File: config.mk
export PLATFORM = ihp-sg13g2
export DESIGN_NAME = accum_deskew
export DESIGN_NICKNAME = d
export VERILOG_FILES = /design/src/rtl/accum_pkg.sv /design/src/rtl/sync_fifo.sv /design/src/rtl/accum_deskew.sv
export SDC_FILE = /design/constraint.sdc
export NUM_CORES = 1
export LEC_CHECK = 0
export CELL_PAD_IN_SITES_DETAIL_PLACEMENT = 1
export CELL_PAD_IN_SITES_GLOBAL_PLACEMENT = 1
export CORE_UTILIZATION = 46
export DETAILED_ROUTE_END_ITERATION = 7
export DONT_BUFFER_PORTS = 1
export HOLD_SLACK_MARGIN = 0.05
export PLACE_DENSITY_LB_ADDON = 0.1
export SETUP_SLACK_MARGIN = 0.2
export SLEW_MARGIN = 20
export SYNTH_ARGS = -nofsm -noshare
export SYNTH_HDL_FRONTEND = slang
export SYNTH_HIERARCHICAL = 1
export SYNTH_SLANG_ARGS = --single-unit
File: constraint.sdc
create_clock -name clk -period 3.3 [get_ports clk]
set_input_delay 0.495 -clock clk [delete_from_list [all_inputs] [get_ports clk]]
set_output_delay 0.495 -clock clk [all_outputs]
set_load 0.1 [all_outputs]
File: src/rtl/accum_pkg.sv
// Widths and default array geometry shared by the systolic array and its
// output deskew.
package accum_pkg;
   localparam int ACC_W       = 32;
   localparam int DAT_W       = 16;
   localparam int OC0_DEFAULT = 4;
   localparam int IC0_DEFAULT = 4;

   typedef logic signed [ACC_W-1:0] acc_t;
endpackage

File: src/rtl/sync_fifo.sv
// First-word-fall-through synchronous FIFO. A push into a full FIFO is
// accepted only when a pop frees the head slot in the same cycle.
module sync_fifo #(
   parameter int WIDTH = 32,
   parameter int DEPTH = 8
) (
   input  logic                     clk,
   input  logic                     rst_n,
   input  logic                     clr,
   input  logic                     push,
   input  logic                     pop,
   input  logic [WIDTH-1:0]         din,
   output logic [WIDTH-1:0]         dout,
   output logic [$clog2(DEPTH):0]   count,
   output logic                     full,
   output logic                     empty
);
   localparam int PTR_W = $clog2(DEPTH);
   localparam int CNT_W = PTR_W + 1;

   logic [WIDTH-1:0] mem [DEPTH];
   logic [PTR_W-1:0] rd_ptr;
   logic [PTR_W-1:0] wr_ptr;
   logic             do_push;
   logic             do_pop;

   assign empty   = (count == '0);
   assign full    = (count == CNT_W'(DEPTH));
   assign do_pop  = pop & ~empty;
   assign do_push = push & (~full | do_pop);

   always_ff @(posedge clk or negedge rst_n) begin
      if (!rst_n) begin
         rd_ptr <= '0;
         wr_ptr <= '0;
         count  <= '0;
      end else if (clr) begin
         rd_ptr <= '0;
         wr_ptr <= '0;
         count  <= '0;
      end else begin
         if (do_push) begin
            wr_ptr <= wr_ptr + 1'b1;
         end
         if (do_pop) begin
            rd_ptr <= rd_ptr + 1'b1;
         end
         case ({do_push, do_pop})
            2'b10:   count <= count + 1'b1;
            2'b01:   count <= count - 1'b1;
            default: count <= count;
         endcase
      end
   end

   // When full, push and pop share the head slot: the old entry leaves as the new one lands.
   always_ff @(posedge clk) begin
      if (do_push && !clr) begin
         mem[wr_ptr] <= din;
      end
   end

   assign dout = empty ? '0 : mem[rd_ptr];
endmodule

File: src/rtl/accum_deskew.sv
// Realigns the diagonally skewed bottom-row partial sums of the array into
// whole words and queues them for a ready/valid consumer.
module accum_deskew
   import accum_pkg::*;
#(
   parameter int OC0   = OC0_DEFAULT,
   parameter int DEPTH = 8
) (
   input  logic                 clk,
   input  logic                 rst_n,
   input  logic                 en,
   input  logic                 clr,
   input  logic                 col0_valid,
   input  logic [ACC_W*OC0-1:0] accum_out_chained,
   output logic [ACC_W*OC0-1:0] out_dat,
   output logic                 out_valid,
   input  logic                 out_ready,
   output logic                 fifo_room,
   output logic                 overflow
);
   localparam int CNT_W = $clog2(DEPTH) + 1;
   localparam int VLD_N = OC0 - 1;
   localparam logic [CNT_W-1:0] ROOM_MAX = CNT_W'(DEPTH - OC0);

   logic [VLD_N-1:0]     vld_p;
   logic [ACC_W*OC0-1:0] word_p;
   logic                 push;
   logic                 pop;
   logic                 full;
   logic                 empty;
   logic [CNT_W-1:0]     count;

   // Valid chain: the last stage marks the cycle where every lane is aligned.
   always_ff @(posedge clk or negedge rst_n) begin
      if (!rst_n) begin
         vld_p <= '0;
      end else if (clr) begin
         vld_p <= '0;
      end else if (en) begin
         vld_p[0] <= col0_valid;
         for (int s = 1; s < VLD_N; s++) begin
            vld_p[s] <= vld_p[s-1];
         end
      end
   end

   // Lane j arrives j advances late, so it waits OC0-1-j advances to line up.
   for (genvar j = 0; j < OC0; j++) begin : g_lane
      if (j == OC0 - 1) begin : g_pass
         assign word_p[j*ACC_W +: ACC_W] = accum_out_chained[j*ACC_W +: ACC_W];
      end else begin : g_dly
         localparam int N = OC0 - 1 - j;
         acc_t lane_p [N];

         always_ff @(posedge clk) begin
            if (en) begin
               lane_p[0] <= acc_t'(accum_out_chained[j*ACC_W +: ACC_W]);
               for (int s = 1; s < N; s++) begin
                  lane_p[s] <= lane_p[s-1];
               end
            end
         end

         assign word_p[j*ACC_W +: ACC_W] = lane_p[N-1];
      end
   end

   assign push = en & vld_p[VLD_N-1] & ~clr;
   assign pop  = out_valid & out_ready;

   sync_fifo #(
      .WIDTH (ACC_W*OC0),
      .DEPTH (DEPTH)
   ) u_fifo (
      .clk   (clk),
      .rst_n (rst_n),
      .clr   (clr),
      .push  (push),
      .pop   (pop),
      .din   (word_p),
      .dout  (out_dat),
      .count (count),
      .full  (full),
      .empty (empty)
   );

   assign out_valid = ~empty;
   assign fifo_room = (count <= ROOM_MAX);

   always_ff @(posedge clk or negedge rst_n) begin
      if (!rst_n) begin
         overflow <= 1'b0;
      end else if (clr) begin
         overflow <= 1'b0;
      end else if (push && full && !pop) begin
         overflow <= 1'b1;
      end
   end
endmodule

==> impl_metrics.tcl, run 1 <==
set metrics [dict create \
    timing.final.crit_period_ns 2.81 \
    synth_warnings 5 \
    yosysMostFrequentCell "mux2_1" \
    nFillCells 13400 \
    cp-start-kind "flip-flop" \
    synth_area_leader_cell "dfrbpq_1" \
    worst_path_largest_cell_delay_ns 0.28 \
    core_mm2 0.228 \
    synth_ff_type "dfrbpq_1" \
    wl_per_cell_um 33.1 \
    avgSynthCellArea_um2 24.9 \
    tapCellCount 0 \
    n_antenna_cell 0 \
    die_h_um 515 \
    wl_metal2_um 106000 \
    dr_wl_metal3_um 89400 \
    place_inst 5699 \
    pin_count 265 \
    drv_fanout 1 \
    grt_pass1_wl_um 294000 \
    io_buffer_count 0 \
    cpMaxStageDelayCell "nor3_1" \
    power_density_mw_per_mm2 291 \
    die_area_mm2 0.265 \
    tns_ns 0 \
    crit_fanout 8 \
    yosysSeqAreaShare 0.568 \
    h-tree-depth 5 \
    drc_errors 0 \
    rsz0062_at_grt "false" \
    stdcell_count 5920 \
    via_count 33500 \
    dpl.hpwl_um 143000 \
    worstMarginPinSlew_ns 0.574 \
    r2r_slack_ns 0.85 \
    max_cap_violations 0 \
    arrival_ns 2.32 \
    synth_common_cells "mux2_1, dfrbpq_1, o21ai_1" \
    synth_cell_type_count 35 \
    routed_via_density 5.65 \
    drt-pass1-iter-count 4 \
    multiInputGateArea_mm2 0.0376 \
    worstSetupPathType "flip-flop to output port" \
    numCtsBuffers 203 \
    crit_family "buffers and inverters" \
    fin_ws_ns 0.490 \
    grt_max_degree 200 \
    grt_pass1_vias 38100 \
    nets 6049 \
    violations "max-fanout violations" \
    leakage_nw 7020 \
    r2r-start "u_fifo/count[1]$_DFFE_PN0P_" \
    rows 126 \
    hold_viol 0 \
    hold_path.class "input pin to async pin" \
    metal4_wirelength_um 743 \
    start_util 0.464 \
    clock_latency_ns 0.43 \
    ys_ff_latch 1230 \
    syn-cell-area_mm2 0.106 \
    clock-sinks 1230 \
    max_freq_mhz 356 \
    seq_area_mm2 0.0603 \
    clkTransAtPathRegs_ns 0.02 \
    grt_remaining_overflow 0 \
    hold_slack_ns 0.170 \
    antenna_found_initial 1 \
    drv_slew 0 \
    vdd_drop_max_mv 7.30 \
    r2r_end "u_fifo/mem[5][0]$_DFFE_PP_" \
    path_buf_inv 6 \
    setup_violations 0 \
    relSlewSlack 0.771 \
    drive_above_1_share 0.0693 \
    die_w_um 515 \
    gp_congestion 0.483 \
    drt_wl_total_um 196000 \
    area_growth_pct 14.9 \
    ys_top_cells_by_area "dfrbpq_1, mux2_1, buf_16" \
    period_share 0.852 \
    outcome "complete, but fails checks" \
    path_cells "buf_4 -> buf_8 -> buf_2 -> buf_1 -> buf_1 -> nand2_1 -> nand3_1 -> o21ai_1 -> nor3_1 -> buf_4" \
    reg2regPathDepth 9 \
    cts-root-buf "buf_16" \
    cts_tree "built" \
    syn-instance-count 4259 \
    finalPower_mw 35.5 \
    final.setup_skew_ns 0.00872 \
    place_ws_ns 0.642 \
    yosysTopAreaCellShare 0.568 \
    end_kind "output port" \
    grtUsageTotal 0.0946 \
    cts_buffer_depth 4 \
    cp_data_required_time_ns 2.80 \
    drt_iter0_drc 1074 \
    ant_nets 0 \
]
-- worst register-to-register path, delay by kind of cell (launching register included) --
kind | cells | stage delay [ns]
flops | 1 | 0.23
mux | 1 | 0.20
simple gates | 4 | 1.06
buf+inv | 4 | 0.83
-- kinds of logic after synthesis --
family / after synthesis / synth area share
mux: 1600 / 0.274
flops: 1230 / 0.568
simple gates: 703 / 0.0568
buf+inv: 445 / 0.0770
compound gates: 274 / 0.0235
xor+xnor: 5 / 0.000684
other cells: 2 / 0.000137
-- how the worst max path moves through the flow --
stage                                             end  cells past startpoint                         start
after floorplan                          out_dat[107]                      7   u_fifo/count[1]$_DFFE_PN0P_
after global placement                    out_dat[40]                      8  u_fifo/rd_ptr[0]$_DFFE_PN0P_
after detailed placement  u_fifo/mem[3][50]$_DFFE_PP_                      9                            en
after CTS                                 out_dat[92]                      8   u_fifo/count[3]$_DFFE_PN0P_
after global routing                      out_dat[92]                      8   u_fifo/count[3]$_DFFE_PN0P_
final                                     out_dat[82]                     10  u_fifo/rd_ptr[2]$_DFFE_PN0P_
-- cell type report --
type / count / area share
inverters: 7 / 0.000313
repair buffers: 675 / 0.0460
clock buffers: 209 / 0.0778
flip-flops and latches: 1230 / 0.495
clock inverters: 1 / 0.0000596
multi-input cells: 2582 / 0.309
tie cells: 1216 / 0.0724
-- registers in the layout, indices dropped and copies added (netlist names) --
register and flops:
u_fifo/mem 1024, vld_p 3, u_fifo/wr_ptr 3, overflow 1, u_fifo/count 4, u_fifo/rd_ptr 3, g_lane.g_dly.lane_p 192
-- placed cells by master (no fill, tap or decap), types with 2 or more instances in the layout --
| master | n |
|---|---|
| nand3_1 | 131 |
| mux2_1 | 1600 |
| nand2b_2 | 4 |
| nor4_2 | 3 |
| dlygate4sd3_1 | 8 |
| or3_1 | 2 |
| buf_4 | 21 |
| buf_2 | 150 |
| nand2b_1 | 135 |
| buf_16 | 209 |
| tiehi | 1216 |
| nor4_1 | 2 |
| xor2_1 | 3 |
| a21oi_1 | 10 |
| nand3b_1 | 5 |
| nor2b_1 | 6 |
| nor2_2 | 2 |
| and2_1 | 2 |
| xnor2_1 | 2 |
| nor2_1 | 134 |
| or4_2 | 3 |
| dfrbpq_1 | 1229 |
| inv_1 | 7 |
| nand4_1 | 2 |
| nor3_1 | 131 |
| nor3_2 | 2 |
| buf_8 | 13 |
| buf_1 | 483 |
| nand2_1 | 134 |
| o21ai_1 | 262 |
-- timing repair --
item	4_1_cts	5_1_grt
hold buffers	8	0
setup buffers	3	0
hold endpoints to repair	7	0
gates resized for setup	3	8
endpoints found under the setup margin	18	21
-- per-layer routing --
layer | up-vias | GRT usage | share of wire
Metal5 | - | 0 | 0
Metal4 | 0 | 0 | 0.0038
Metal3 | 94 | 0.159 | 0.46
Metal2 | 15300 | 0.224 | 0.54
Metal1 | 18000 | - | -
-- metrics by stage --
stage,utilization,cell area (µm²)
floorplan,-,115000
global placement,0.491,112000
detailed placement,0.491,112000
CTS,0.533,122000
global route,0.534,122000
finish,0.534,122000
-- power by group --
part | switching [mW] | internal (mW) | total (mW)
logic | 0.550 | 0.312 | 0.862
clock network | 4.62 | 9.21 | 13.8
registers | 0.142 | 20.6 | 20.8
(Power assumes the default switching activity.)
==> run 2, diff against run 1 <==
--- a/config.mk
+++ b/config.mk
@@ -7,12 +7,13 @@
 export LEC_CHECK = 0
 export CELL_PAD_IN_SITES_DETAIL_PLACEMENT = 1
 export CELL_PAD_IN_SITES_GLOBAL_PLACEMENT = 1
-export CORE_UTILIZATION = 46
+export CORE_UTILIZATION = 58
 export DETAILED_ROUTE_END_ITERATION = 7
 export DONT_BUFFER_PORTS = 1
 export HOLD_SLACK_MARGIN = 0.05
 export PLACE_DENSITY_LB_ADDON = 0.1
 export SETUP_SLACK_MARGIN = 0.2
+export SKIP_LAST_GASP = 1
 export SLEW_MARGIN = 20
 export SYNTH_ARGS = -nofsm -noshare
 export SYNTH_HDL_FRONTEND = slang
==> run 2 against run 1 <==
Critical endpoint is now out_dat[94]. Combinational power up 3.4%. The flow still finishes with violations (max-fanout violations). Final cell count shrank 0.52%. Die area shrank 19%. Sequential power hardly changed. Fmax shrank 0.24%.
==> impl_metrics.tcl, run 2 (synthesis gave the netlist of run 1 again) <==
set metrics [dict create \
    numCtsBuffers 203 \
    pin_count 265 \
    area_growth_pct 14.5 \
    path_cells "nand2_1 -> buf_1 -> buf_2 -> buf_1 -> buf_2 -> o21ai_1 -> nor3_1 -> buf_2" \
    hold_path.class "input pin to async pin" \
    end_kind "output port" \
    cp-start-kind "flip-flop" \
    worstMarginPinSlew_ns 0.538 \
    io_buffer_count 0 \
    final.setup_skew_ns 0.0126 \
    setup_violations 0 \
    dpl.hpwl_um 139000 \
    die_area_mm2 0.214 \
    timing.final.crit_period_ns 2.82 \
    largest_register_ffs 1024 \
    arrival_ns 2.32 \
    clock-sinks 1230 \
    leakage_nw 4040 \
    via_count 34000 \
    max_cap_violations 0 \
    tns_ns 0 \
    finalPower_mw 35.4 \
    dr_wl_metal3_um 81300 \
    worstSetupPathType "flip-flop to output port" \
    worst_path_largest_cell_delay_ns 0.28 \
    rsz0062_at_grt "true" \
    n_antenna_cell 0 \
    drt_wl_total_um 191000 \
    final_common_cell "mux2_1" \
    drt_iter0_drc 1355 \
    die_w_um 463 \
    wl_metal2_um 109000 \
    core_mm2 0.181 \
    clock_latency_ns 0.42 \
    hold_slack_ns 0.179 \
    cts_buffer_depth 4 \
    cpMostUsedCell "buf_2" \
    rows 112 \
    nFillCells 9747 \
    max_freq_mhz 355 \
    place_area_mm2 0.112 \
    drive_above_1_share 0.0632 \
    drt-pass1-iter-count 4 \
    cts-root-buf "buf_16" \
    grt_pass1_wl_um 291000 \
    grt_pass1_vias 38200 \
    grt_remaining_overflow 0 \
    postCtsSetupBuffers 0 \
    nets 6018 \
    cp_data_required_time_ns 2.80 \
    antenna_found_initial 1 \
    routed_via_density 5.78 \
    stdcell_area_mm2 0.121 \
    gp_congestion 0.502 \
    power_density_mw_per_mm2 292 \
    clkTransAtPathRegs_ns 0.02 \
    relSlewSlack 0.785 \
    drc_errors 0 \
    period_share 0.854 \
    metal4_wirelength_um 1440 \
    die_h_um 463 \
    outcome "complete, but fails checks" \
    hold_viol 0 \
    cts_tree "built" \
    top_register "u_fifo/mem" \
    crit_fanout 8 \
    h-tree-depth 5 \
    vdd_drop_max_mv 5.27 \
    final_cell_mix "mux2_1, dfrbpq_1, tiehi, buf_1, o21ai_1" \
    grt_max_degree 200 \
    start_util 0.586 \
    crit_family "buffers and inverters" \
    violations "max-fanout violations" \
    drv_slew 0 \
    cpMaxStageDelayCell "buf_2" \
    path_buf_inv 5 \
    wl_per_cell_um 32.5 \
    top_regs "u_fifo/mem (1024), g_lane.g_dly.lane_p (192), u_fifo/count (4)" \
    ant_nets 0 \
    drv_fanout 1 \
    grtUsageTotal 0.114 \
    tapCellCount 0 \
]
## run 2: report_power, final
part	total [mW]	switching [mW]	internal (mW)
Combinational	0.891	0.577	0.313
Sequential	20.8	0.142	20.7
Clock	13.8	4.54	9.21
Total	35.4	5.26	30.2
## run 2: routing by layer
layer / up-vias / share of wire / global-route usage
Metal5: - / 0.000073 / 0
Metal4: 2 / 0.0075 / 0.0000966
Metal3: 239 / 0.42 / 0.177
Metal2: 15800 / 0.57 / 0.289
Metal1: 18000 / - / -
## run 2: worst reg2reg max path, delay by kind of cell, from the launching register on
family                 cells  stage delay, ns
AND/OR/NAND/NOR            4            1.15
flip-flops                 1            0.25
buffers and inverters      4            0.75
multiplexers               1            0.22
## run 2: worst paths after layout
check	slack [ns]	to	cells past startpoint	start
max reg2reg	0.79	u_fifo/mem[2][53]$_DFFE_PP_	9	u_fifo/count[1]$_DFFE_PN0P_
min reg2reg	0.29	vld_p[2]$_DFFE_PN0P_	2	vld_p[1]$_DFFE_PN0P_
max	0.48	out_dat[94]	8	u_fifo/rd_ptr[0]$_DFFE_PN0P_
max in group asynchronous	2.66	vld_p[2]$_DFFE_PN0P_	1	rst_n
min in group clk	0.20	g_lane[0].g_dly.lane_p[0][18]$_DFFE_PP_	1	accum_out_chained[18]
min	0.18	u_fifo/rd_ptr[2]$_DFFE_PN0P_	0	rst_n
## run 2: cell type report
cell class	instances	area (µm²)	area share
sequential	1230	60300	0.496
timing repair buffer	644	5210	0.0429
inverter	7	38.1	0.000314
tie	1216	8830	0.0727
multi-input combinational	2582	37600	0.310
clock buffer	209	9480	0.0781
clock inverter	1	7.26	0.0000598
## run 2: stage by stage
stage	util	std cells	setup WS, ns
detailed placement	0.618	5670	0.564
floorplan	-	5473	1.10
CTS	0.670	5881	0.215
global placement	0.618	5670	0.588
finish	0.672	5889	0.483
global route	0.672	5889	0.168
## run 2: timing repair
item | in CTS | in global routing
cloned | 0 | 0
gates resized for setup | 2 | 19
hold buffers | 1 | 8
setup endpoints to repair | 12 | 61
hold endpoints to repair | 3 | 15
==> run 3, diff against run 2 <==
--- a/config.mk
+++ b/config.mk
@@ -7,7 +7,7 @@
 export LEC_CHECK = 0
 export CELL_PAD_IN_SITES_DETAIL_PLACEMENT = 1
 export CELL_PAD_IN_SITES_GLOBAL_PLACEMENT = 1
-export CORE_UTILIZATION = 58
+export CORE_UTILIZATION = 59
 export DETAILED_ROUTE_END_ITERATION = 7
 export DONT_BUFFER_PORTS = 1
 export HOLD_SLACK_MARGIN = 0.05
@@ -17,5 +17,4 @@
 export SLEW_MARGIN = 20
 export SYNTH_ARGS = -nofsm -noshare
 export SYNTH_HDL_FRONTEND = slang
-export SYNTH_HIERARCHICAL = 1
 export SYNTH_SLANG_ARGS = --single-unit
==> constraint.sdc (replaced) <==
create_clock -name clk -period 3.6 [get_ports clk]
set_input_delay 0.54 -clock clk [delete_from_list [all_inputs] [get_ports clk]]
set_output_delay 0.54 -clock clk [all_outputs]
set_load 0.1 [all_outputs]
==> run 3 against run 2 <==
The run still ends with max-fanout violations unresolved. Clock skew fell by 0.0019 ns. Hold slack worse by 0.00077 ns. Synthesized cell count is 16% lower. Worst setup slack gained 0.10 ns. First-iteration DRC count decreased by 8.0%.
==> impl_metrics.tcl, run 3 <==
set metrics [dict create \
    synth_cell_type_count 32 \
    grt_pass1_wl_um 276000 \
    worst_path_largest_cell_delay_ns 0.58 \
    outcome "complete, but fails checks" \
    avgSynthCellArea_um2 28.7 \
    ys_top_cells_by_area "dfrbpq_1, mux2_1, mux4_1" \
    clock_latency_ns 0.42 \
    yosysMostFrequentCell "dfrbpq_1" \
    leakage_nw 3640 \
    grtUsageTotal 0.115 \
    drive_above_1_share 0.0596 \
    cp-start-kind "flip-flop" \
    use_metal2 0.281 \
    top_usage_layer "Metal2" \
    crit_fanout 8 \
    grt_remaining_overflow 0 \
    final.setup_skew_ns 0.0107 \
    core_mm2 0.171 \
    final_cell_mix "dfrbpq_1, mux2_1, tiehi, buf_1, mux4_1" \
    tapCellCount 0 \
    r2r_slack_ns 1.21 \
    reg2regPathDepth 8 \
    nets 5317 \
    synth_ff_type "dfrbpq_1" \
    crit_family "buffers and inverters" \
    drv_fanout 1 \
    top_register "u_fifo.mem" \
    metal3_usage 0.186 \
    vdd_drop_max_mv 6.68 \
    clock-sinks 1230 \
    arrival_ns 2.47 \
    drt_iter0_drc 1246 \
    setup_violations 0 \
    start_util 0.596 \
    metal4_wirelength_um 1140 \
    r2r_end "u_fifo.mem[7][65]$_DFFE_PP_" \
    h-tree-depth 5 \
    min_from "clr" \
    cts_buffer_depth 4 \
    synth_warnings 2 \
    die_h_um 451 \
    cts_tree "built" \
    timing.final.crit_period_ns 3.01 \
    cpMostUsedCell "buf_1" \
    drt-pass1-iter-count 5 \
    crit_cells 6 \
    pin_count 265 \
    drc_errors 0 \
    rows 109 \
    end_kind "output port" \
    path_buf_inv 4 \
    final_common_cell "dfrbpq_1" \
    dpl.hpwl_um 131000 \
    grt_pass1_vias 35100 \
    antenna_found_initial 1 \
    crit_path_end "out_dat[100]" \
    setup.worst_path.start "u_fifo.count[3]$_DFFE_PN0P_" \
    cts_resized 0 \
    r2r-start "u_fifo.count[2]$_DFFE_PN0P_" \
    tns_ns 0 \
    max_cap_violations 0 \
    wl_metal2_um 101000 \
    multiInputGateArea_mm2 0.0359 \
    drv_slew 0 \
    yosysSeqAreaShare 0.590 \
    grt_max_degree 203 \
    period_share 0.837 \
    violations "max-fanout violations" \
    routed_via_density 5.97 \
    hold_path.class "input pin to flip-flop" \
    io_buffer_count 0 \
    syn-cell-area_mm2 0.102 \
    rsz0062_at_grt "false" \
    worstMarginPinSlew_ns 0.901 \
    max_freq_mhz 332 \
    cp_data_required_time_ns 3.06 \
    yosysTopAreaCellShare 0.590 \
    relSlewSlack 0.641 \
    via_count 30900 \
    seq_area_mm2 0.0603 \
    n_antenna_cell 0 \
    grt.metal4_usage 0.000143 \
    wl_per_cell_um 35.2 \
    hold_slack_ns 0.178 \
    hold_buffers 0 \
    nFillCells 8642 \
    cts-root-buf "buf_16" \
    finalPower_mw 33.0 \
    cpMaxStageDelayCell "nor4_1" \
    die_w_um 451 \
    hold_viol 0 \
    worstSetupPathType "flip-flop to output port" \
    clkTransAtPathRegs_ns 0.02 \
    drt_wl_total_um 183000 \
    syn-instance-count 3563 \
    largest_register_ffs 1024 \
    postCtsSetupBuffers 0 \
    die_area_mm2 0.203 \
    ant_nets 0 \
    numCtsBuffers 203 \
    synth_common_cells "dfrbpq_1, mux2_1, mux4_1" \
    dr_wl_metal3_um 80300 \
    area_growth_pct 16.6 \
    ys_ff_latch 1230 \
    power_density_mw_per_mm2 277 \
    top_regs "u_fifo.mem (1024), g_lane.g_dly.lane_p (192), u_fifo.count (4)" \
    gp_congestion 0.487 \
    path_cells "nor4_1 -> buf_2 -> buf_1 -> buf_1 -> a21oi_1 -> buf_1" \
    synth_area_leader_cell "dfrbpq_1" \
]
run 3: worst min path at each step:
stage | endpoint | slack, ns | cells after the start
2_1_floorplan | vld_p[1]$_DFFE_PN0P_ | 0.27 | 2
3_3_place_gp | vld_p[1]$_DFFE_PN0P_ | 0.29 | 2
3_5_place_dp | vld_p[1]$_DFFE_PN0P_ | 0.30 | 2
4_1_cts | vld_p[0]$_DFFE_PN0P_ | 0.08 | 1
5_1_grt | vld_p[0]$_DFFE_PN0P_ | 0.07 | 1
6_report | vld_p[0]$_DFFE_PN0P_ | 0.18 | 1
run 3: cells by family (layout without fill, tap and decap cells):
group                  Yosys count  count (layout)  synth area share
multiplexers                  1473            1473             0.312
flip-flops                    1230            1230             0.590
buffers and inverters          398             808            0.0587
AND/OR/NAND/NOR                308             308            0.0253
AO/OA/AOI/OAI                  148             148            0.0134
XOR/XNOR                         5               5          0.000711
other                            1            1216         0.0000711
run 3: power by group:
part / switching (mW) / internal [mW]
clock: 4.19 / 8.45
sequential: 0.159 / 19.0
combinational: 0.643 / 0.547
total: 4.99 / 28.0
run 3: metrics by stage:
stage,area (µm²),utilization,instances,setup WS (ns)
global placement,110000,0.640,4978,0.749
finish,119000,0.695,5188,0.586
floorplan,111000,-,4778,1.56
CTS,119000,0.695,5188,0.435
detailed placement,110000,0.640,4978,0.696
global route,119000,0.695,5188,0.253
run 3: worst reg2reg max path, stage delays in order, from the launching register on:
cell and delay [ns]:
dfrbpq_1 0.19, buf_1 0.19, nor3_2 0.12, a21oi_2 0.08
nand4_1 0.66, buf_1 0.36, buf_2 0.22, buf_1 0.26
mux2_1 0.19
run 3: cell type report:
| type | count | share of cell area |
|---|---|---|
| clock buffer | 209 | 0.0796 |
| clock inverter | 1 | 0.0000610 |
| inverter | 6 | 0.000274 |
| multi-input combinational | 1934 | 0.301 |
| sequential | 1230 | 0.506 |
| tie | 1216 | 0.0741 |
| timing repair buffer | 592 | 0.0383 |
run 3: layer usage:
metal | vias up | share of wire
Metal1 | 16200 | -
Metal2 | 14600 | 0.55
Metal3 | 187 | 0.44
Metal4 | 2 | 0.0063
Metal5 | - | 0.000038
